This run uses the ASAP7 PDK with modified .lib files. The gates' delay, capacitance and power values were changed, so the results differ from those of the original ASAP7. The other PDK files (.lef, .gds, wire RC) are unchanged.

===== config.mk =====
export PLATFORM = asap7
export DESIGN_NAME = dsp_preadd_bpath
export DESIGN_NICKNAME = d
export VERILOG_FILES = /design/src/rtl/dsp_preadd_bpath.sv
export SDC_FILE = /design/constraint.sdc
export NUM_CORES = 1
export LEC_CHECK = 0
export ABC_AREA = 1
export BC_NLDM_LIB_FILES = /design/modified/asap7sc7p5t_AO_RVT_FF_nldm_211120.lib /design/modified/asap7sc7p5t_INVBUF_RVT_FF_nldm_220122.lib /design/modified/asap7sc7p5t_OA_RVT_FF_nldm_211120.lib /design/modified/asap7sc7p5t_SIMPLE_RVT_FF_nldm_211120.lib /design/modified/asap7sc7p5t_SEQ_RVT_FF_nldm_220123.lib
export BUFFER_PORTS_ARGS = -buffer_cell BUFx2_ASAP7_75t_R
export CAP_MARGIN = 20
export CORE_MARGIN = 1
export CORE_UTILIZATION = 55
export CORNER = BC
export DETAILED_ROUTE_END_ITERATION = 7
export PLACE_DENSITY = 0.76
export SLEW_MARGIN = 25
export SYNTH_ARGS = -nofsm -noshare
export SYNTH_HDL_FRONTEND = slang
export SYNTH_SLANG_ARGS = --single-unit
export TNS_END_PERCENT = 30

===== constraint.sdc =====
# times in ps, capacitances in fF
create_clock -name CLK -period 213 [get_ports CLK]
set_clock_uncertainty 15 [all_clocks]
set_input_delay 10.65 -clock CLK [delete_from_list [all_inputs] [get_ports CLK]]
set_output_delay 10.65 -clock CLK [all_outputs]
set_load 1 [all_outputs]

===== src/rtl/dsp_preadd_bpath.sv =====
// dsp_preadd_bpath: B-input / pre-adder path of a DSP slice.
// Configurable-depth delay lines on D, B (or BCIN) and OPMODE feed an
// unsigned pre-adder. The result, the overflow flag and a valid bit then
// pass through a second delay line to BCOUT/OVF/OUT_VALID.
// Every stage has its own section clock enable and clears asynchronously
// on RST. A depth of 0 turns that section into a plain wire.
module dsp_preadd_bpath #(
    parameter int WIDTH   = 18,
    parameter int DDEPTH  = 1,
    parameter int B0DEPTH = 1,
    parameter int B1DEPTH = 1,
    parameter int OPREG   = 1,
    parameter     B_INPUT = "DIRECT",
    parameter int SAT     = 0
) (
    input  logic             CLK,
    input  logic             RST,
    input  logic             CED,
    input  logic             CEB0,
    input  logic             CEB1,
    input  logic             CEOPMODE,
    input  logic             IN_VALID,
    input  logic [WIDTH-1:0] B,
    input  logic [WIDTH-1:0] BCIN,
    input  logic [WIDTH-1:0] D,
    input  logic [1:0]       OPMODE,
    output logic [WIDTH-1:0] BCOUT,
    output logic             OVF,
    output logic             OUT_VALID
);

    genvar gi;

    // B source is fixed at elaboration time. The operand that is not
    // selected is folded into a dummy net so it is not left dangling.
    logic [WIDTH-1:0] bsrc;
    logic             unused_bsrc;
    generate
        if (B_INPUT == "CASCADE") begin : g_src_casc
            assign bsrc        = BCIN;
            assign unused_bsrc = ^B;
        end else begin : g_src_direct
            assign bsrc        = B;
            assign unused_bsrc = ^BCIN;
        end
    endgenerate

    // D delay line. Tap 0 is the raw input, and tap N is the output of stage N.
    logic [WIDTH-1:0] d_tap [0:DDEPTH];
    assign d_tap[0] = D;
    generate
        for (gi = 0; gi < DDEPTH; gi++) begin : g_d
            logic [WIDTH-1:0] d_d;
            logic [WIDTH-1:0] d_q;
            // Capture the previous tap when enabled. Hold otherwise.
            always_comb d_d = CED ? d_tap[gi] : d_q;
            // Stage register with asynchronous clear.
            always_ff @(posedge CLK or posedge RST)
                if (RST) d_q <= '0;
                else     d_q <= d_d;
            assign d_tap[gi+1] = d_q;
        end
    endgenerate

    // B0 delay line. The valid bit is carried in the MSB so it stays aligned with B.
    logic [WIDTH:0] b0_tap [0:B0DEPTH];
    assign b0_tap[0] = {IN_VALID, bsrc};
    generate
        for (gi = 0; gi < B0DEPTH; gi++) begin : g_b0
            logic [WIDTH:0] b0_d;
            logic [WIDTH:0] b0_q;
            // Capture the previous tap when enabled. Hold otherwise.
            always_comb b0_d = CEB0 ? b0_tap[gi] : b0_q;
            // Stage register with asynchronous clear.
            always_ff @(posedge CLK or posedge RST)
                if (RST) b0_q <= '0;
                else     b0_q <= b0_d;
            assign b0_tap[gi+1] = b0_q;
        end
    endgenerate

    // OPMODE delay line (zero or one stage).
    logic [1:0] op_tap [0:OPREG];
    assign op_tap[0] = OPMODE;
    generate
        for (gi = 0; gi < OPREG; gi++) begin : g_op
            logic [1:0] op_d;
            logic [1:0] op_q;
            // Capture the previous tap when enabled. Hold otherwise.
            always_comb op_d = CEOPMODE ? op_tap[gi] : op_q;
            // Stage register with asynchronous clear.
            always_ff @(posedge CLK or posedge RST)
                if (RST) op_q <= '0;
                else     op_q <= op_d;
            assign op_tap[gi+1] = op_q;
        end
    endgenerate

    // Pre-adder operands. These may come from different cycles when the depths differ.
    logic [WIDTH-1:0] pre_d;
    logic [WIDTH-1:0] pre_b;
    logic             pre_v;
    logic [1:0]       pre_op;
    assign pre_d          = d_tap[DDEPTH];
    assign {pre_v, pre_b} = b0_tap[B0DEPTH];
    assign pre_op         = op_tap[OPREG];

    logic [WIDTH:0]   sum_s;
    logic [WIDTH:0]   diff_s;
    logic [WIDTH-1:0] pre_r;
    logic             pre_ovf;

    // Unsigned add/sub. The extra MSB is the carry (add) or the borrow (sub).
    // With saturation enabled, overflow clamps to all ones and underflow clamps to zero.
    always_comb begin
        sum_s   = {1'b0, pre_d} + {1'b0, pre_b};
        diff_s  = {1'b0, pre_d} - {1'b0, pre_b};
        pre_r   = pre_b;
        pre_ovf = 1'b0;
        if (pre_op[0]) begin
            if (!pre_op[1]) begin
                pre_ovf = sum_s[WIDTH];
                pre_r   = (SAT != 0 && sum_s[WIDTH]) ? '1 : sum_s[WIDTH-1:0];
            end else begin
                pre_ovf = diff_s[WIDTH];
                pre_r   = (SAT != 0 && diff_s[WIDTH]) ? '0 : diff_s[WIDTH-1:0];
            end
        end
    end

    // B1 delay line carries {valid, ovf, result} to the outputs.
    logic [WIDTH+1:0] b1_tap [0:B1DEPTH];
    assign b1_tap[0] = {pre_v, pre_ovf, pre_r};
    generate
        for (gi = 0; gi < B1DEPTH; gi++) begin : g_b1
            logic [WIDTH+1:0] b1_d;
            logic [WIDTH+1:0] b1_q;
            // Capture the previous tap when enabled. Hold otherwise.
            always_comb b1_d = CEB1 ? b1_tap[gi] : b1_q;
            // Stage register with asynchronous clear.
            always_ff @(posedge CLK or posedge RST)
                if (RST) b1_q <= '0;
                else     b1_q <= b1_d;
            assign b1_tap[gi+1] = b1_q;
        end
    endgenerate

    assign {OUT_VALID, OVF, BCOUT} = b1_tap[B1DEPTH];

endmodule


===== asap7_excerpts/config.mk =====
# Some lines of asap7/config.mk
# The design's config.mk overrides what is set with ?=.
export DONT_USE_CELLS          = *x1p*_ASAP7* *xp*_ASAP7*
export DONT_USE_CELLS          += SDF* ICG*
export IO_PLACER_H             ?= M4
export IO_PLACER_V             ?= M5
export MIN_ROUTING_LAYER       ?= M2
export MIN_CLK_ROUTING_LAYER   ?= M4
export MAX_ROUTING_LAYER       ?= M7

===== asap7_excerpts/tech.lef =====
# Some lines of asap7/lef/asap7_tech_1x_201209.lef
LAYER M2
  TYPE ROUTING ;
  DIRECTION HORIZONTAL ;
  WIDTH 0.018 ;
  PITCH 0.045 0.036 ;
END M2
LAYER M3
  TYPE ROUTING ;
  DIRECTION VERTICAL ;
  PITCH 0.036 ;
  WIDTH 0.018 ;
END M3
LAYER M4
  TYPE ROUTING ;
  DIRECTION HORIZONTAL ;
  PITCH 0.048 ;
  WIDTH 0.024 ;
END M4
LAYER M5
  TYPE ROUTING ;
  DIRECTION VERTICAL ;
  PITCH 0.048 ;
  WIDTH 0.024 ;
END M5
LAYER M6
  TYPE ROUTING ;
  DIRECTION HORIZONTAL ;
  PITCH 0.064 ;
  WIDTH 0.032 ;
END M6
LAYER M7
  TYPE ROUTING ;
  DIRECTION VERTICAL ;
  PITCH 0.064 ;
  WIDTH 0.032 ;
  TYPE ROUTING ;
  DIRECTION VERTICAL ;
END M7
# Some lines of asap7/lef/asap7sc7p5t_28_R_1x_220121a.lef
SITE asap7sc7p5t
  CLASS CORE ;
  SIZE 0.054 BY 0.270 ;
END asap7sc7p5t

===== asap7_excerpts/setRC.tcl =====
# Some lines of asap7/setRC.tcl
# kohm/um and fF/um, for estimates until the routed wires are extracted.
set_layer_rc -layer M2 -resistance 4.62311E-02 -capacitance 1.84542E-01
set_layer_rc -layer M3 -resistance 3.63251E-02 -capacitance 1.53955E-01
set_layer_rc -layer M4 -resistance 2.03083E-02 -capacitance 1.89434E-01
set_layer_rc -layer M5 -resistance 1.93005E-02 -capacitance 1.71593E-01
set_layer_rc -layer M6 -resistance 1.18619E-02 -capacitance 1.76146E-01
set_layer_rc -layer M7 -resistance 1.25311E-02 -capacitance 1.47030E-01
set_wire_rc -signal -resistance 3.23151E-02 -capacitance 1.73323E-01
set_wire_rc -clock -resistance 5.13971E-02 -capacitance 1.44549E-01

===== asap7_excerpts/modified/cells.lib =====
/* Modified .lib (not the original ASAP7 values) */
/* An excerpt, not the whole library; the values are the modified ones that the flow read. Cells:
   for some kinds of gate, the type with the most total area after synthesis of the first run. Some
   cells of the worst setup path after layout of the first run are included. Some of that path's
   arcs have their delay table, with only the index points near the path's slews and loads. Where
   several tables fit an arc's edges, the slowest sets its delay; tables that set no delay on this
   path are left out. Further tables are examples, with their first few index points only. All files
   have the units and conditions of the first. Other cells, attributes and tables are omitted. */
/* /design/modified/asap7sc7p5t_AO_RVT_FF_nldm_211120.lib (modified) */
library (asap7sc7p5t_AO_RVT_FF_nldm_211120) {
  delay_model : table_lookup;
  capacitive_load_unit (1,ff);
  leakage_power_unit : "1pW";
  time_unit : "1ps";
  voltage_unit : "1V";
  nom_voltage : 0.77;
  lu_table_template (delay_template_7x7_x1) {
    variable_1 : input_net_transition;
    variable_2 : total_output_net_capacitance;
  }
  power_lut_template (power_template_7x7_x1) {
    variable_1 : input_transition_time;
    variable_2 : total_output_net_capacitance;
  }
  cell (AO21x1_ASAP7_75t_R) {
    area : 0.08748;
    leakage_power () {
      value : 70.533;
    }
    pin (Y) {
      direction : output;
      function : "(A1 * A2) + (B)";
      internal_power () {
        related_pin : "B";
        when : "(!A1 * !A2)";
        rise_power (power_template_7x7_x1) {
          index_1 ("5, 10");
          index_2 ("0.72, 1.44");
          values ( \
            "0.10837, 0.113468", \
            "0.103166, 0.107361" \
          );
        }
      }
    }
    pin (A1) {
      direction : input;
      capacitance : 0.620008;
    }
    pin (A2) {
      direction : input;
      capacitance : 0.634173;
    }
    pin (B) {
      direction : input;
      capacitance : 0.634463;
    }
  }
  cell (AOI21x1_ASAP7_75t_R) {
    area : 0.11664;
    pin (Y) {
      direction : output;
      function : "(!A1 * !B) + (!A2 * !B)";
      timing () {
        related_pin : "A1";
        timing_sense : negative_unate;
        timing_type : combinational;
        cell_rise (delay_template_7x7_x1) {
          index_1 ("5, 10");
          index_2 ("0.36, 0.72, 1.44, 2.88");
          values ( \
            "3.87929, 4.55284, 5.83619, 8.29796", \
            "4.49043, 5.23921, 6.54479, 9.03208" \
          );
        }
      }
      timing () {
        related_pin : "A2";
        timing_sense : negative_unate;
        timing_type : combinational;
        cell_rise (delay_template_7x7_x1) {
          index_1 ("10, 20, 40");
          index_2 ("0.72, 1.44");
          values ( \
            "5.70405, 6.93082", \
            "6.87993, 8.29732", \
            "8.57149, 10.2886" \
          );
        }
      }
    }
    pin (A1) {
      direction : input;
      capacitance : 1.23979;
    }
    pin (A2) {
      direction : input;
      capacitance : 1.08977;
    }
    pin (B) {
      direction : input;
      capacitance : 1.24162;
    }
  }
}
/* /design/modified/asap7sc7p5t_INVBUF_RVT_FF_nldm_220122.lib (modified) */
library (asap7sc7p5t_INVBUF_RVT_FF_nldm_211120) {
  lu_table_template (delay_template_7x7_x1) {
    variable_1 : input_net_transition;
    variable_2 : total_output_net_capacitance;
  }
  cell (BUFx2_ASAP7_75t_R) {
    area : 0.0729;
    leakage_power () {
      value : 56.5361;
    }
    pin (Y) {
      direction : output;
      function : "A";
      timing () {
        related_pin : "A";
        timing_sense : positive_unate;
        timing_type : combinational;
        cell_rise (delay_template_7x7_x1) {
          index_1 ("5, 10, 20");
          index_2 ("1.44, 2.88, 5.76");
          values ( \
            "9.23976, 10.905, 13.8578", \
            "10.35, 12.011, 14.9656", \
            "12.3175, 13.9681, 16.9152" \
          );
        }
      }
    }
    pin (A) {
      direction : input;
      capacitance : 0.559731;
    }
  }
  cell (INVx1_ASAP7_75t_R) {
    area : 0.04374;
    leakage_power () {
      value : 30.6592;
    }
    pin (Y) {
      direction : output;
      function : "!A";
      timing () {
        related_pin : "A";
        timing_sense : negative_unate;
        timing_type : combinational;
        cell_fall (delay_template_7x7_x1) {
          index_1 ("20, 40");
          index_2 ("0.72, 1.44, 2.88, 5.76");
          values ( \
            "4.46484, 6.09612, 8.61534, 12.7495", \
            "5.61061, 7.81002, 11.2166, 16.3499" \
          );
        }
      }
    }
    pin (A) {
      direction : input;
      capacitance : 0.834134;
    }
  }
}
/* /design/modified/asap7sc7p5t_OA_RVT_FF_nldm_211120.lib (modified) */
library (asap7sc7p5t_OA_RVT_FF_nldm_211120) {
  lu_table_template (delay_template_7x7_x1) {
    variable_1 : input_net_transition;
    variable_2 : total_output_net_capacitance;
  }
  cell (OAI21x1_ASAP7_75t_R) {
    area : 0.11664;
    leakage_power () {
      value : 102.564;
    }
    pin (Y) {
      direction : output;
      function : "(!A1 * !A2) + (!B)";
      timing () {
        related_pin : "A2";
        timing_sense : negative_unate;
        timing_type : combinational;
        cell_rise (delay_template_7x7_x1) {
          index_1 ("5, 10");
          index_2 ("1.44, 2.88, 5.76, 11.52");
          values ( \
            "6.84029, 9.49975, 14.7786, 25.2917", \
            "7.70508, 10.3764, 15.6629, 26.1913" \
          );
        }
      }
    }
    pin (A1) {
      direction : input;
      capacitance : 1.30117;
    }
    pin (A2) {
      direction : input;
      capacitance : 1.13287;
    }
    pin (B) {
      direction : input;
      capacitance : 1.44783;
    }
  }
}
/* /design/modified/asap7sc7p5t_SIMPLE_RVT_FF_nldm_211120.lib (modified) */
library (asap7sc7p5t_SIMPLE_RVT_FF_nldm_250407) {
  lu_table_template (delay_template_7x7) {
    variable_1 : input_net_transition;
    variable_2 : total_output_net_capacitance;
  }
  power_lut_template (power_template_7x7) {
    variable_1 : input_transition_time;
    variable_2 : total_output_net_capacitance;
  }
  cell (AND2x2_ASAP7_75t_R) {
    area : 0.08748;
    cell_leakage_power : 65.8004;
    leakage_power () {
      value : 65.8004;
    }
    pin (Y) {
      direction : output;
      function : "(A * B)";
      timing () {
        related_pin : "A";
        timing_sense : positive_unate;
        timing_type : combinational;
        cell_rise (delay_template_7x7) {
          index_1 ("5, 10, 20");
          index_2 ("1.44, 2.88");
          values ( \
            "8.79588, 10.302", \
            "9.38298, 10.8877", \
            "10.4308, 11.9434" \
          );
        }
      }
    }
    pin (A) {
      direction : input;
      capacitance : 0.712564;
    }
    pin (B) {
      direction : input;
      capacitance : 0.727034;
    }
  }
  cell (FAx1_ASAP7_75t_R) {
    area : 0.20412;
    cell_leakage_power : 189.059;
    leakage_power () {
      value : 189.059;
    }
    pin (CON) {
      direction : output;
      function : "(!A * !B) + (!A * !CI) + (!B * !CI)";
      timing () {
        related_pin : "CI";
        timing_sense : negative_unate;
        timing_type : combinational;
        when : "(!A * B)";
        cell_rise (delay_template_7x7) {
          index_1 ("5, 10, 20");
          index_2 ("1.44, 2.88");
          values ( \
            "16.6627, 23.9311", \
            "18.0552, 25.3758", \
            "20.9968, 28.325" \
          );
        }
      }
    }
    pin (SN) {
      direction : output;
      function : "(A * B * !CI) + (A * !B * CI) + (!A * B * CI) + (!A * !B * !CI)";
    }
    pin (A) {
      direction : input;
      capacitance : 2.28847;
    }
    pin (B) {
      direction : input;
      capacitance : 2.51102;
    }
    pin (CI) {
      direction : input;
      capacitance : 1.84944;
    }
  }
  cell (NAND2x1_ASAP7_75t_R) {
    area : 0.08748;
    cell_leakage_power : 63.5298;
    leakage_power () {
      value : 63.5298;
    }
    pin (Y) {
      direction : output;
      function : "(!A) + (!B)";
      timing () {
        related_pin : "A";
        timing_sense : negative_unate;
        timing_type : combinational;
        cell_fall (delay_template_7x7) {
          index_1 ("20, 40, 80, 160");
          index_2 ("0.72, 1.44");
          values ( \
            "4.12092, 5.15821", \
            "4.82987, 6.1513", \
            "5.37462, 7.1638", \
            "5.18864, 7.71746" \
          );
        }
      }
      internal_power () {
        related_pin : "B";
        rise_power (power_template_7x7) {
          index_1 ("5, 10");
          index_2 ("0.72, 1.44");
          values ( \
            "0.212373, 0.232193", \
            "0.193697, 0.210893" \
          );
        }
      }
    }
    pin (A) {
      direction : input;
      capacitance : 1.18688;
    }
    pin (B) {
      direction : input;
      capacitance : 1.1886;
    }
  }
  cell (NOR2x1_ASAP7_75t_R) {
    area : 0.08748;
    cell_leakage_power : 54.13;
    leakage_power () {
      value : 54.13;
    }
    pin (Y) {
      direction : output;
      function : "(!A * !B)";
      timing () {
        related_pin : "A";
        timing_sense : negative_unate;
        timing_type : combinational;
        cell_rise (delay_template_7x7) {
          index_1 ("5, 10");
          index_2 ("0.72, 1.44, 2.88");
          values ( \
            "5.97205, 7.63477, 10.8868", \
            "7.04476, 8.76055, 12.0289" \
          );
        }
      }
    }
    pin (A) {
      direction : input;
      capacitance : 1.34001;
    }
    pin (B) {
      direction : input;
      capacitance : 1.35815;
    }
  }
  cell (OR2x2_ASAP7_75t_R) {
    area : 0.08748;
    cell_leakage_power : 68.3514;
    leakage_power () {
      value : 68.3514;
    }
    pin (Y) {
      direction : output;
      function : "(A) + (B)";
      timing () {
        related_pin : "A";
        timing_sense : positive_unate;
        timing_type : combinational;
        cell_rise (delay_template_7x7) {
          index_1 ("5, 10");
          index_2 ("1.44, 2.88, 5.76");
          values ( \
            "8.28455, 9.65062, 12.0588", \
            "9.18975, 10.5523, 12.965" \
          );
        }
      }
    }
    pin (A) {
      direction : input;
      capacitance : 0.648754;
    }
    pin (B) {
      direction : input;
      capacitance : 0.646407;
    }
  }
  cell (TIEHIx1_ASAP7_75t_R) {
    area : 0.04374;
    cell_leakage_power : 1.11565;
    leakage_power () {
      value : 1.11565;
    }
    pin (H) {
      direction : output;
      function : "1";
    }
  }
  cell (XOR2x2_ASAP7_75t_R) {
    area : 0.16038;
    cell_leakage_power : 108.827;
    leakage_power () {
      value : 108.827;
    }
    pin (Y) {
      direction : output;
      function : "(A * !B) + (!A * B)";
      timing () {
        related_pin : "A";
        timing_sense : non_unate;
        timing_type : combinational;
        cell_rise (delay_template_7x7) {
          index_1 ("5, 10, 20");
          index_2 ("1.44, 2.88");
          values ( \
            "19.4808, 21.6611", \
            "20.7183, 22.902", \
            "22.8704, 25.056" \
          );
        }
      }
    }
    pin (A) {
      direction : input;
      capacitance : 1.00578;
    }
    pin (B) {
      direction : input;
      capacitance : 1.09256;
    }
  }
}
/* /design/modified/asap7sc7p5t_SEQ_RVT_FF_nldm_220123.lib (modified) */
library (asap7sc7p5t_SEQ_RVT_FF_nldm_220123) {
  lu_table_template (delay_template_7x7) {
    variable_1 : input_net_transition;
    variable_2 : total_output_net_capacitance;
  }
  power_lut_template (passive_power_template_7x1) {
    variable_1 : input_transition_time;
  }
  cell (DFFASRHQNx1_ASAP7_75t_R) {
    area : 0.37908;
    leakage_power () {
      value : 175.417;
    }
    pin (QN) {
      direction : output;
      function : "IQN";
      timing () {
        related_pin : "CLK";
        timing_sense : non_unate;
        timing_type : rising_edge;
        cell_rise (delay_template_7x7) {
          index_1 ("10, 20, 40");
          index_2 ("2.88, 5.76");
          values ( \
            "35.8751, 43.132", \
            "37.9058, 45.1651", \
            "40.852, 48.1108" \
          );
        }
      }
    }
    pin (CLK) {
      direction : input;
      capacitance : 0.689318;
      internal_power () {
        when : "(!D * !RESETN * !SETN * !QN)";
        rise_power (passive_power_template_7x1) {
          index_1 ("5, 10, 20");
          values ( \
            "0.4683, 0.461524, 0.454961" \
          );
        }
      }
    }
    pin (D) {
      direction : input;
      capacitance : 0.854098;
    }
    pin (RESETN) {
      direction : input;
      capacitance : 1.09999;
    }
    pin (SETN) {
      direction : input;
      capacitance : 1.59531;
    }
    ff (IQN,IQNN) {
      clear : "!SETN";
      clocked_on : "CLK";
      next_state : "!D";
      preset : "!RESETN";
    }
  }
}

(results with the modified .lib)
Word level (Yosys, flattened, before mapping)
Cells that the tools add are included.
W data, S select, Z words.
{ "op_classes": {"addsub": 2, "mux": 4} }
{ "ops": {"columns": ["operator", "count"], "rows": [
  ["$mux W18", 2],
  ["$add A18 B18 Y19", 1],
  ["$sub A18 B18 Y19", 1],
  ["$mux W1", 2]
]} }
{ "totals": {"ff_bits": 59, "input_bits": 63, "output_inout_bits": 20, "word_cells": 10} }

Logic depth before layout (Yosys ltp)
Gate-level depths: netlist of the first run.
{ "depth": {"depth_word": 3, "mapped_depth": 14, "mapped_depth_nobuf": 14} }

Least setup slack after synthesis of the first run
No wires, ideal clock.
{ "synth_path": {"kind": "register -> register", "from": "register g_b0[0].b0_q[1]", "to": "register g_b1[0].b1_q[14]", "setup_ps": 10.9, "arrival_time_ps": 144.7, "required_time_ps": 187.1, "path_slack_ps": 42.4, "stages_incl_launch_ff": 13, "n_path_buf": 0, "period_less_slack_ps": 170.6, "cell_sequence": "DFFASRHQNx1 INVx1 FAx1 NAND2x1 OAI21x1 NAND2x1 NAND2x1 NAND2x1 AOI21x1 AOI21x1 OR2x2 NAND2x1 NAND2x2"} }
{ "synth_between": {"elab_chain_cells": 3, "elab_cells_between_ends": 4, "cone_classes": "2 x add/sub; 2 x mux"} }
{ "synth_rtl": {"columns": ["item", "line_no", "text"], "rows": [
  ["start, declared", "71", "logic [WIDTH:0] b0_q;"],
  ["start signal, assigned", "76", "if (RST) b0_q <= '0;"],
  ["start signal, assigned", "77", "else b0_q <= b0_d;"],
  ["$add A18 B18 Y19 or $sub A18 B18 Y19 (tied branches)", "116, 117", null],
  ["$mux W18 *", "121", "if (!pre_op[1]) begin"],
  ["$mux W18 *", "120", "if (pre_op[0]) begin"],
  ["end signal, assigned", "142", "if (RST) b1_q <= '0;"],
  ["end signal, assigned", "143", "else b1_q <= b1_d;"],
  ["end, declared", "137", "logic [WIDTH+1:0] b1_q;"]
]} }
Mark *: on every way between the ends. The rest lies on a longest branch, timed or not.
A chain may end at the register's enable or synchronous reset.

Worst setup path in the final report of the first run
{ "layout_path": {"from": "register g_b0[0].b0_q[0]", "to": "register g_b1[0].b1_q[14]"} }
The elaborated chain is that of the path after synthesis.

Use of the excerpt's cells after synthesis of the first run
{ "synth_cells_by_type": {"columns": ["lib_cell", "count", "area_um2"], "rows": [
  ["DFFASRHQNx1", 59, 22.366],
  ["NAND2x1", 116, 10.148],
  ["AO21x1", 66, 5.774],
  ["NOR2x1", 59, 5.161],
  ["INVx1", 105, 4.593],
  ["AOI21x1", 36, 4.199],
  ["OAI21x1", 33, 3.849],
  ["AND2x2", 30, 2.624],
  ["BUFx2", 13, 0.948],
  ["OR2x2", 7, 0.612],
  ["FAx1", 2, 0.408],
  ["XOR2x2", 2, 0.321],
  ["TIEHIx1", 1, 0.044],
  ["types not in the excerpt (20)", 110, 13.559],
  ["total", 639, 74.606]
]} }

Cell delays on the worst setup path of the routed design of the first run
Loads are pin plus wire capacitance. Wire resistance can move a delay away from a plain table lookup.
{ "layout_launch": {"kind": "register -> register", "launch_clk_at_ps": 34.2} }
{ "layout_path_arcs": {"columns": ["lib_cell", "pins", "edge_in_out", "input_wire_delay_ps", "input_transition_ps", "fanout", "output_load_fF", "arc_delay_ps", "out_arrival_ps"], "rows": [
  ["DFFASRHQNx1", "CLK->QN", "rise->rise", 0.0, 14.2, 3, 3.47, 38.1, 72.4],
  ["INVx1", "A->Y", "rise->fall", 0.1, 23.5, 2, 2.97, 9.1, 81.5],
  ["NAND2x1", "B->Y", "fall->rise", 0.4, 12.1, 3, 5.35, 10.8, 92.7],
  ["INVx1", "A->Y", "rise->fall", 1.4, 22.5, 1, 1.98, 7.2, 101.3],
  ["FAx1", "CI->CON", "fall->rise", 0.1, 9.3, 2, 2.34, 22.4, 123.9],
  ["NAND2x1", "A->Y", "rise->fall", 0.2, 44.1, 1, 1.22, 5.8, 129.8],
  ["OAI21x1", "A2->Y", "fall->rise", 0.1, 7.0, 3, 4.18, 12.1, 142.0],
  ["NAND2x1", "B->Y", "rise->fall", 0.4, 22.0, 1, 1.24, 5.1, 147.5],
  ["NAND2x1", "B->Y", "fall->rise", 0.1, 6.6, 3, 3.27, 7.3, 154.9],
  ["NAND2x1", "B->Y", "rise->fall", 0.4, 13.5, 2, 2.59, 6.1, 161.3],
  ["AOI21x1", "A1->Y", "fall->rise", 0.1, 8.6, 1, 1.42, 6.3, 167.7],
  ["AOI21x1", "B->Y", "rise->fall", 0.1, 14.9, 2, 1.93, 6.6, 174.4],
  ["AOI21x1", "A2->Y", "fall->rise", 0.2, 15.1, 1, 1.32, 7.4, 182.0],
  ["NAND2x1", "B->Y", "rise->fall", 0.1, 9.9, 1, 2.66, 5.6, 187.7],
  ["NAND2x2", "B->Y", "fall->rise", 0.3, 8.5, 1, 0.94, 3.6, 191.6]
]} }
{ "layout_path_end": {"arrival_time_ps": 191.7, "required_time_ps": 221.5, "path_slack_ps": 29.8} }

(results with the modified .lib)
==> results of run 1 <==
## routing by layer
layer	vias to the layer above	GRT usage (%)	wire length (um)	part of all wire, %
M7	-	0	0	0
M6	0	0	0	0
M5	0	3.98	63	3.3
M4	65	2.69	206	11
M3	492	27.3	969	51
M2	3476	29.2	655	35
M1	2561	-	-	-
## worst max-delay path, cell delays in order, from the launching register on
cell and delay (ps):
DFFASRHQNx1 38, INVx1 9, NAND2x1 11, INVx1 7
FAx1 22, NAND2x1 6, OAI21x1 12, NAND2x1 5
NAND2x1 7, NAND2x1 6, AOI21x1 6, AOI21x1 7
AOI21x1 7, NAND2x1 6, NAND2x2 4
## logic make-up after synthesis
kind of cell / count (synthesis)
xor+xnor: 2
fa+ha+maj: 2
simple gates: 263
compound gates: 173
flops: 59
buf+inv: 139
other cells: 1
## state kept, by name (all words and copies together) (netlist names)
register,cells
g_b1.b1_q,20
g_b0.b0_q,19
g_d.d_q,18
g_op.op_q,2
## cell type report
class | count | area [um^2]
Clock buffer | 14 | 2.26
Clock inverter | 2 | 0.175
Fill cell | 607 | 32.3
Inverter | 121 | 5.60
Multi-Input combinational cell | 440 | 45.0
Sequential cell | 59 | 22.4
Tap cell | 84 | 2.45
Tie cell | 59 | 2.58
Timing Repair Buffer | 258 | 18.9
## layout by cell type, fill, tap and decap left out, types with 7 or more instances in the layout
cell type	Yosys	final
BUFx2	13	253
NAND2x1	116	116
INVx1	105	105
AO21x1	66	66
NOR2x1	59	59
DFFASRHQNx1	59	59
TIEHIx1	1	59
AOI21x1	36	36
OAI21x1	33	33
AND2x2	30	30
NAND2x2	23	23
NAND3x1	15	15
AOI22x1	15	15
INVx2	13	13
OA21x2	12	12
BUFx4	0	9
OR2x2	7	7
AND3x1	7	7
## path summary, 6_finish.rpt
check / slack, ps / cells past startpoint / end / startpoint
worst max-delay path: 30 / 14 / g_b1[0].b1_q[14] / g_b0[0].b0_q[0]
min in group asynchronous: 8 / 6 / g_d[0].d_q[7] / RST
max in group asynchronous: 134 / 7 / g_b1[0].b1_q[16] / RST
worst min-delay path: 0.9 / 6 / g_b0[0].b0_q[2] / B[2]
worst max register to register: 30 / 14 / g_b1[0].b1_q[14] / g_b0[0].b0_q[0]
worst min register to register: 16 / 3 / g_b1[0].b1_q[18] / g_b1[0].b1_q[18]
## stage by stage
stage               std cells  hold slack, ps  area (um^2)
floorplan                 697           -3.51         77.1
global placement          832            4.47         83.2
detailed placement        832            4.58         83.2
CTS                      1018           -8.52         98.0
global route             1037          -0.129         99.4
finish                   1037           0.903         99.4
## power groups by stage
stage	sequential, uW	clock [uW]	combinational, uW
global placement	626	0	701
finish	619	608	837
CTS	617	605	813
floorplan	620	0	608
detailed placement	628	0	708
global route	622	621	872
==> flow_summary.yaml, run 1 <==
synthesis:
  synth_seq_area_share_pct: 30.0
  synthAdderAreaFrac_pct: 0.547
  ys.warnings.count: 1
  synthSimpleGateAreaFrac_pct: 34.3
  syn_avg_cell_area_um2: 0.117
  syn_area_um2: 74.6
  synth_comb_area_leader: "simple AND/OR/NAND/NOR gates"
  synth_seq_cells: 59
  synth-xor-area-share_pct: 0.430
  synth.distinct_cells: 33
  yosysMostFrequentCell: "NAND2x1"
  yosys-top-cells-area: "DFFASRHQNx1 (30%), NAND2x1 (14%), AO21x1 (7.7%)"
  async_flop_share_pct: 100
  synth_cells: 639
  synth_ff_type: "DFFASRHQNx1"
  synth_top_cell_area_share_pct: 30.0
  synth_compound_area_share_pct: 25.0
  yosys.area.top_type: "DFFASRHQNx1"
  ys_top_cells_by_count: "NAND2x1 (116), INVx1 (105), AO21x1 (66)"
cts:
  ctsHoldBuffers: 170
  clkSlewWorstSetupHoldPaths_ps: 14
  post_cts_resized: 0
  clk_latency_ps: 35
  cts_setup_buffers: 0
  h-tree-depth: 3
  cts_inserted_buffers: 9
  cts_buffer_depth: 2
  root_buffer: "BUFx4"
  clock-sinks: 59
  tritoncts: "done"
critical_path:
  startpoint_type: "register"
  end_kind: "register"
  required_ps: 222
  cp_max_fo: 3
  critPathKind: "reg2reg"
  crit_arrival_ps: 192
floorplan:
  ioPinCount: 83
  coreArea_um2: 132
  die_y_um: 13.6
  fp.dieArea_um2: 186
  die_w_um: 13.6
  num_rows: 42
  start_util_pct: 56.7
drt:
  via_per_inst: 6.36
  ant_nets: 0
  first_pass_iters: 4
  drc_errors: 0
  drt-total-wl_um: 1890
  drtIter0Drc: 117
  vias: 6594
  wl_per_cell_um: 1.83
global_route:
  grt_pass1_vias: 6323
  gr-total-overflow: 0
  grt_max_degree: 39
  grtUsageTotal_pct: 13.0
  grt_pass1_wl_um: 3010
flow_run:
  max-cap-violations: 0
final_layout:
  syn_to_final_growth_pct: 33.2
  finalNetCount: 1013
  antenna_cells: 0
  layout-drive-gt1-share_pct: 38.9
  post-route-util_pct: 75.5
power_and_ir_drop:
  ir_drop_mv: 8.84
  p_leak_uw: 0.0446
  seq_power_share_pct: 30.0
  internal-power_uw: 1310
  combPwrFrac_pct: 40.5
  p_sw_share_pct: 36.5
  p_total_uw: 2060
  power.switching_uw: 753
  pwr-share-clk_pct: 29.5
  power_density_nw_per_um2: 20800
sta:
  tns_ps: 0
  worstMarginPinSlew_ps: 106
  rsz0062_at_grt: "no"
  slew_headroom_pct: 67.0
  post-route-min-period_ps: 183
  slew_violations: 0
  setup_viol: 0
  setup_ws_ps: 29.8
  fmax_ghz: 5.46
  fin_crit_sh_pct: 86.0
  hold_viol: 0
hold_path:
  hp-class: "in2reg"
placement:
  gp_congestion: 0.591
  hpwl_um: 1180
  preCtsSetupSlack_ps: 35.2
  io_buffer_count: 64
run_status:
  status: "completed"
Power figures use the tool's default switching activity.
==> run 2, diff against run 1 <==
--- a/config.mk
+++ b/config.mk
@@ -9,11 +9,14 @@
 export BC_NLDM_LIB_FILES = /design/modified/asap7sc7p5t_AO_RVT_FF_nldm_211120.lib /design/modified/asap7sc7p5t_INVBUF_RVT_FF_nldm_220122.lib /design/modified/asap7sc7p5t_OA_RVT_FF_nldm_211120.lib /design/modified/asap7sc7p5t_SIMPLE_RVT_FF_nldm_211120.lib /design/modified/asap7sc7p5t_SEQ_RVT_FF_nldm_220123.lib
 export BUFFER_PORTS_ARGS = -buffer_cell BUFx2_ASAP7_75t_R
 export CAP_MARGIN = 20
+export CELL_PAD_IN_SITES_DETAIL_PLACEMENT = 1
+export CELL_PAD_IN_SITES_GLOBAL_PLACEMENT = 1
 export CORE_MARGIN = 1
-export CORE_UTILIZATION = 55
+export CORE_UTILIZATION = 46
 export CORNER = BC
 export DETAILED_ROUTE_END_ITERATION = 7
-export PLACE_DENSITY = 0.76
+export MAX_ROUTING_LAYER = M5
+export PLACE_DENSITY = 0.82
 export SLEW_MARGIN = 25
 export SYNTH_ARGS = -nofsm -noshare
 export SYNTH_HDL_FRONTEND = slang
(results with the modified .lib)
==> flow_summary.yaml, run 2 (same netlist as run 1, synthesis figures left out) <==
drt:
  via_per_inst: 7.10
  drt-total-wl_um: 2780
  m3_length_um: 1430
  drtIter0Drc: 88
  wl_m2_um: 886
  first_pass_iters: 6
  vias: 7431
  wl_per_cell_um: 2.66
  drc_errors: 0
  dr_wl_m4_um: 371
  ant_nets: 0
critical_path:
  cp_max_fo: 3
  end_kind: "register"
  cp_slowest_cell: "DFFASRHQNx1"
  critPathKind: "reg2reg"
  required_ps: 223
  crit_arrival_ps: 206
  worst-path-buf-inv: 2
  startpoint_type: "register"
  slowest_delay_ps: 40
  crit_chain: "INVx1, NAND2x1, INVx1, FAx1, NAND2x1, OAI21x1, NAND2x1, NAND2x1, NAND2x1, AOI21x1, AOI21x1, AOI21x1, NAND2x1, NAND2x2"
  rr_startpoint: "g_b0[0].b0_q[0]"
  startpoint: "g_b0[0].b0_q[0]"
  crit_family: "simple AND/OR/NAND/NOR gates"
  crit_top_cell: "NAND2x1"
global_route:
  grt_pass1_vias: 6864
  grt_max_degree: 60
  grt_pass1_wl_um: 3760
  gr-total-overflow: 0
  grtUsageTotal_pct: 18.3
sta:
  post-route-min-period_ps: 196
  tns_ps: 0
  slew_violations: 0
  slew_headroom_pct: 63.5
  hold_ws_ps: -0.882
  worstMarginPinSlew_ps: 117
  setup_ws_ps: 17.0
  fmax_ghz: 5.10
  fin_crit_sh_pct: 92.0
  setup_viol: 0
  hold_viol: 2
  rsz0062_at_grt: "no"
final_layout:
  top_register: "g_b1.b1_q"
  syn_to_final_growth_pct: 34.1
  finalNetCount: 1015
  layout_common_cells: "BUFx2 (256), NAND2x1 (116), INVx1 (105), AO21x1 (66)"
  largest_reg_flops: 20
  final_common_cell: "BUFx2"
  antenna_cells: 0
  largest_registers: "g_b1.b1_q (20), g_b0.b0_q (19), g_d.d_q (18)"
  layout-drive-gt1-share_pct: 39.1
cts:
  cts_inserted_buffers: 9
  h-tree-depth: 3
  cts_buffer_depth: 2
  clk_latency_ps: 37
  root_buffer: "BUFx4"
  post_cts_resized: 0
  clock-sinks: 59
  clkSlewWorstSetupHoldPaths_ps: 16
  cts_setup_buffers: 0
  tritoncts: "done"
placement:
  gp_congestion: 0.610
  preCtsSetupSlack_ps: 34.6
  hpwl_um: 1340
  io_buffer_count: 64
power_and_ir_drop:
  power.switching_uw: 826
  internal-power_uw: 1360
  combPwrFrac_pct: 40.2
  p_sw_share_pct: 37.7
  p_leak_uw: 0.0448
  power_density_nw_per_um2: 21900
  ir_drop_mv: 7.95
  seq_power_share_pct: 28.6
  pwr-share-clk_pct: 31.2
floorplan:
  fp.dieArea_um2: 217
  start_util_pct: 47.3
  die_w_um: 14.7
  num_rows: 46
  coreArea_um2: 158
  ioPinCount: 83
  die_y_um: 14.7
run_status:
  status: "finished, violations left"
  violations: "hold timing"
flow_run:
  max-cap-violations: 0
hold_path:
  min_from: "D[5]"
  hp-class: "in2reg"
## run 2: cell count changes in the layout (fill, tap and decap cells not counted)
cell	previous run	this run
BUFx3	4	3
INVx5	2	3
BUFx5	2	0
BUFx2	253	256
BUFx24	2	3
## run 2: cell type report
cell class | instances | area, um^2
fill | 1336 | 57.6
multi-input combinational | 440 | 45.0
sequential | 59 | 22.4
timing repair buffer | 260 | 19.1
inverter | 121 | 5.60
tap | 92 | 2.68
tie | 59 | 2.58
clock buffer | 13 | 2.46
clock inverter | 3 | 0.277
## run 2: layer usage
| metal | up-vias | global-route usage, % | share of wire, % |
|---|---|---|---|
| M7 | - | - | 0 |
| M3 | 716 | 30.6 | 51 |
| M1 | 2565 | - | - |
| M2 | 4064 | 30.8 | 32 |
| M5 | 0 | 3.53 | 3.5 |
| M6 | 0 | - | 0 |
| M4 | 86 | 3.09 | 13 |
## run 2: path summary, 6_finish.rpt
check / endpoint / slack (ps) / cells past startpoint
min in group asynchronous: g_d[0].d_q[16] / 2 / 6
worst max register to register: g_b1[0].b1_q[14] / 17 / 14
worst max-delay path: g_b1[0].b1_q[14] / 17 / 14
worst min register to register: g_b1[0].b1_q[11] / 18 / 3
max in group asynchronous: g_b1[0].b1_q[8] / 148 / 6
worst min-delay path: g_d[0].d_q[5] / -0.9 / 6
## run 2: worst reg2reg max path: stages (launching register included)
cell	delay, ps
DFFASRHQNx1	40
INVx1	9
NAND2x1	10
INVx1	8
FAx1	26
NAND2x1	7
OAI21x1	13
NAND2x1	6
NAND2x1	9
NAND2x1	7
AOI21x1	7
AOI21x1	7
AOI21x1	8
NAND2x1	7
NAND2x2	5
## run 2: power groups by stage
| stage | logic, uW | registers, uW | clock network [uW] |
|---|---|---|---|
| floorplan | 608 | 620 | 0 |
| global placement | 704 | 627 | 0 |
| detailed placement | 715 | 629 | 0 |
| CTS | 823 | 619 | 674 |
| global route | 905 | 627 | 694 |
| finish | 879 | 626 | 683 |
## run 2: metrics by stage
stage	instance area, um^2	utilization (%)	cells	total power, uW	hold WS [ps]
floorplan	77.1	-	697	1230	-3.51
global placement	83.3	52.9	839	1330	4.49
detailed placement	83.3	52.9	839	1340	4.68
CTS	98.7	62.6	1028	2120	-8.71
global route	100	63.5	1047	2230	-1.32
finish	100	63.5	1047	2190	-0.882
## run 2: repair_timing
action | 4_1_cts | 5_1_grt
endpoints found under the setup margin | 0 | 0
endpoints found under the hold margin | 106 | 16
hold buffers | 173 | 19
==> run 3, diff against run 2 <==
--- a/config.mk
+++ b/config.mk
@@ -16,7 +16,7 @@
 export CORNER = BC
 export DETAILED_ROUTE_END_ITERATION = 7
 export MAX_ROUTING_LAYER = M5
-export PLACE_DENSITY = 0.82
+export PLACE_DENSITY = 0.91
 export SLEW_MARGIN = 25
 export SYNTH_ARGS = -nofsm -noshare
 export SYNTH_HDL_FRONTEND = slang
(results with the modified .lib)
==> flow_summary.yaml, run 3 (same netlist as run 1, synthesis figures left out) <==
run_status:
  status: "completed"
cts:
  post_cts_resized: 0
  tritoncts: "done"
  clock-sinks: 59
  cts_buffer_depth: 2
  clk_latency_ps: 36
  clkSlewWorstSetupHoldPaths_ps: 17
  root_buffer: "BUFx4"
  cts_inserted_buffers: 9
  h-tree-depth: 3
  cts_setup_buffers: 0
critical_path:
  cp_max_fo: 3
  rr_worst_depth: 13
  crit_arrival_ps: 203
  startpoint_type: "register"
  critPathKind: "reg2reg"
  rr_startpoint: "g_b0[0].b0_q[0]"
  timing.rr.end: "g_b1[0].b1_q[12]"
  reg2reg_setup_slack_ps: 18
  end_kind: "register"
  required_ps: 221
sta:
  rsz0062_at_grt: "no"
  worstMarginPinSlew_ps: 112
  post-route-min-period_ps: 195
  slew_violations: 0
  hold_ws_ps: 0.876
  fmax_ghz: 5.13
  slew_headroom_pct: 65.0
  hold_viol: 0
  setup_viol: 0
  tns_ps: 0
  fin_crit_sh_pct: 91.5
floorplan:
  ioPinCount: 83
  die_w_um: 14.7
  fp.dieArea_um2: 217
  die_y_um: 14.7
  coreArea_um2: 158
  num_rows: 46
  start_util_pct: 47.3
final_layout:
  top_register: "g_b1.b1_q"
  antenna_cells: 0
  layout_common_cells: "BUFx2 (255), NAND2x1 (116), INVx1 (105), AO21x1 (66)"
  layout-drive-gt1-share_pct: 38.9
  largest_reg_flops: 20
  final_cell_area_um2: 99.6
  stdcell_count: 1045
  syn_to_final_growth_pct: 33.5
  largest_registers: "g_b1.b1_q (20), g_b0.b0_q (19), g_d.d_q (18)"
  final_common_cell: "BUFx2"
  finalNetCount: 1013
global_route:
  grt_max_degree: 60
  grt_pass1_wl_um: 3960
  gr-total-overflow: 0
  grtUsageTotal_pct: 19.6
  grt_pass1_vias: 6917
power_and_ir_drop:
  power_density_nw_per_um2: 21600
  p_leak_uw: 0.0445
  power.switching_uw: 837
  internal-power_uw: 1310
  p_sw_share_pct: 39.0
  seq_power_share_pct: 29.1
  combPwrFrac_pct: 42.0
  ir_drop_mv: 6.25
  pwr-share-clk_pct: 28.9
drt:
  vias: 7859
  wl_per_cell_um: 2.97
  drtIter0Drc: 164
  first_pass_iters: 4
  ant_nets: 0
  via_per_inst: 7.52
  drt-total-wl_um: 3100
  drc_errors: 0
hold_path:
  min_from: "D[15]"
  worstHoldPathCells: 6
  whs_endpoint: "g_d[0].d_q[15]"
  hp-class: "in2reg"
placement:
  dpl_cell_area_um2: 83.2
  gp_congestion: 0.629
  io_buffer_count: 64
  dpl.cell_count: 838
  hpwl_um: 1320
flow_run:
  max-cap-violations: 0
run 3: cell types whose count changed in the layout (fill, tap and decap cells not counted):
| cell | change |
|---|---|
| BUFx5 | +2 |
| INVx5 | -1 |
| BUFx3 | -1 |
| BUFx24 | -1 |
| BUFx2 | -1 |
run 3: worst max path at each step:
| stage | startpoint | endpoint | slack (ps) | cells past startpoint |
|---|---|---|---|---|
| 4_1_cts | g_b0[0].b0_q[0] | g_b1[0].b1_q[14] | 27 | 14 |
| 3_3_place_gp | g_b0[0].b0_q[0] | g_b1[0].b1_q[14] | 38 | 14 |
| 5_1_grt | g_b0[0].b0_q[0] | g_b1[0].b1_q[14] | 16 | 14 |
| 2_1_floorplan | g_b0[0].b0_q[1] | g_b1[0].b1_q[14] | 42 | 12 |
| 6_report | g_b0[0].b0_q[0] | g_b1[0].b1_q[12] | 18 | 13 |
| 3_5_place_dp | g_b0[0].b0_q[0] | g_b1[0].b1_q[14] | 36 | 14 |
run 3: metal layers:
| layer | share of wire [%] | vias to the layer above | wire length, um | track usage [%] |
|---|---|---|---|---|
| M7 | 0 | - | 0 | - |
| M6 | 0 | 0 | 0 | - |
| M5 | 3.7 | 0 | 115 | 3.71 |
| M4 | 16 | 110 | 504 | 4.41 |
| M3 | 50 | 968 | 1560 | 31.7 |
| M2 | 30 | 4220 | 924 | 33.2 |
| M1 | - | 2561 | - | - |
run 3: power by group through the flow:
stage | clock network (uW) | logic (uW) | registers, uW
6_report | 620 | 902 | 626
5_1_grt | 628 | 918 | 627
4_1_cts | 607 | 823 | 618
3_5_place_dp | 0 | 714 | 628
3_3_place_gp | 0 | 701 | 626
2_1_floorplan | 0 | 608 | 620
run 3: timing repair:
action / in CTS / in global routing
endpoints found under the setup margin: 0 / 0
endpoints found under the hold margin: 106 / 15
hold buffers: 173 / 18
run 3: layout make-up:
| cell class | instances | area (um^2) |
|---|---|---|
| tie | 59 | 2.58 |
| inverter | 121 | 5.60 |
| timing repair buffer | 258 | 18.9 |
| tap | 92 | 2.68 |
| fill | 1314 | 58.0 |
| clock inverter | 2 | 0.175 |
| clock buffer | 14 | 2.26 |
| sequential | 59 | 22.4 |
| multi-input combinational | 440 | 45.0 |
run 3: stage by stage:
stage               power [uW]  worst slack [ps]  utilization, %
floorplan                 1230              42.4               -
global placement          1330              37.6            52.8
detailed placement        1340              35.7            52.8
CTS                       2050              27.4            62.3
global route              2170              16.1            63.2
finish                    2150              18.1            63.2
run 3: worst max-delay path, stage by stage (launching register included):
cell	delay (ps)
DFFASRHQNx1	39
INVx1	9
NAND2x1	11
INVx1	9
FAx1	25
NAND2x1	7
OAI21x1	13
NAND2x1	5
AO21x2	14
NAND3x1	8
NAND2x1	5
NAND2x1	6
NAND2x1	4
OAI21x1	7
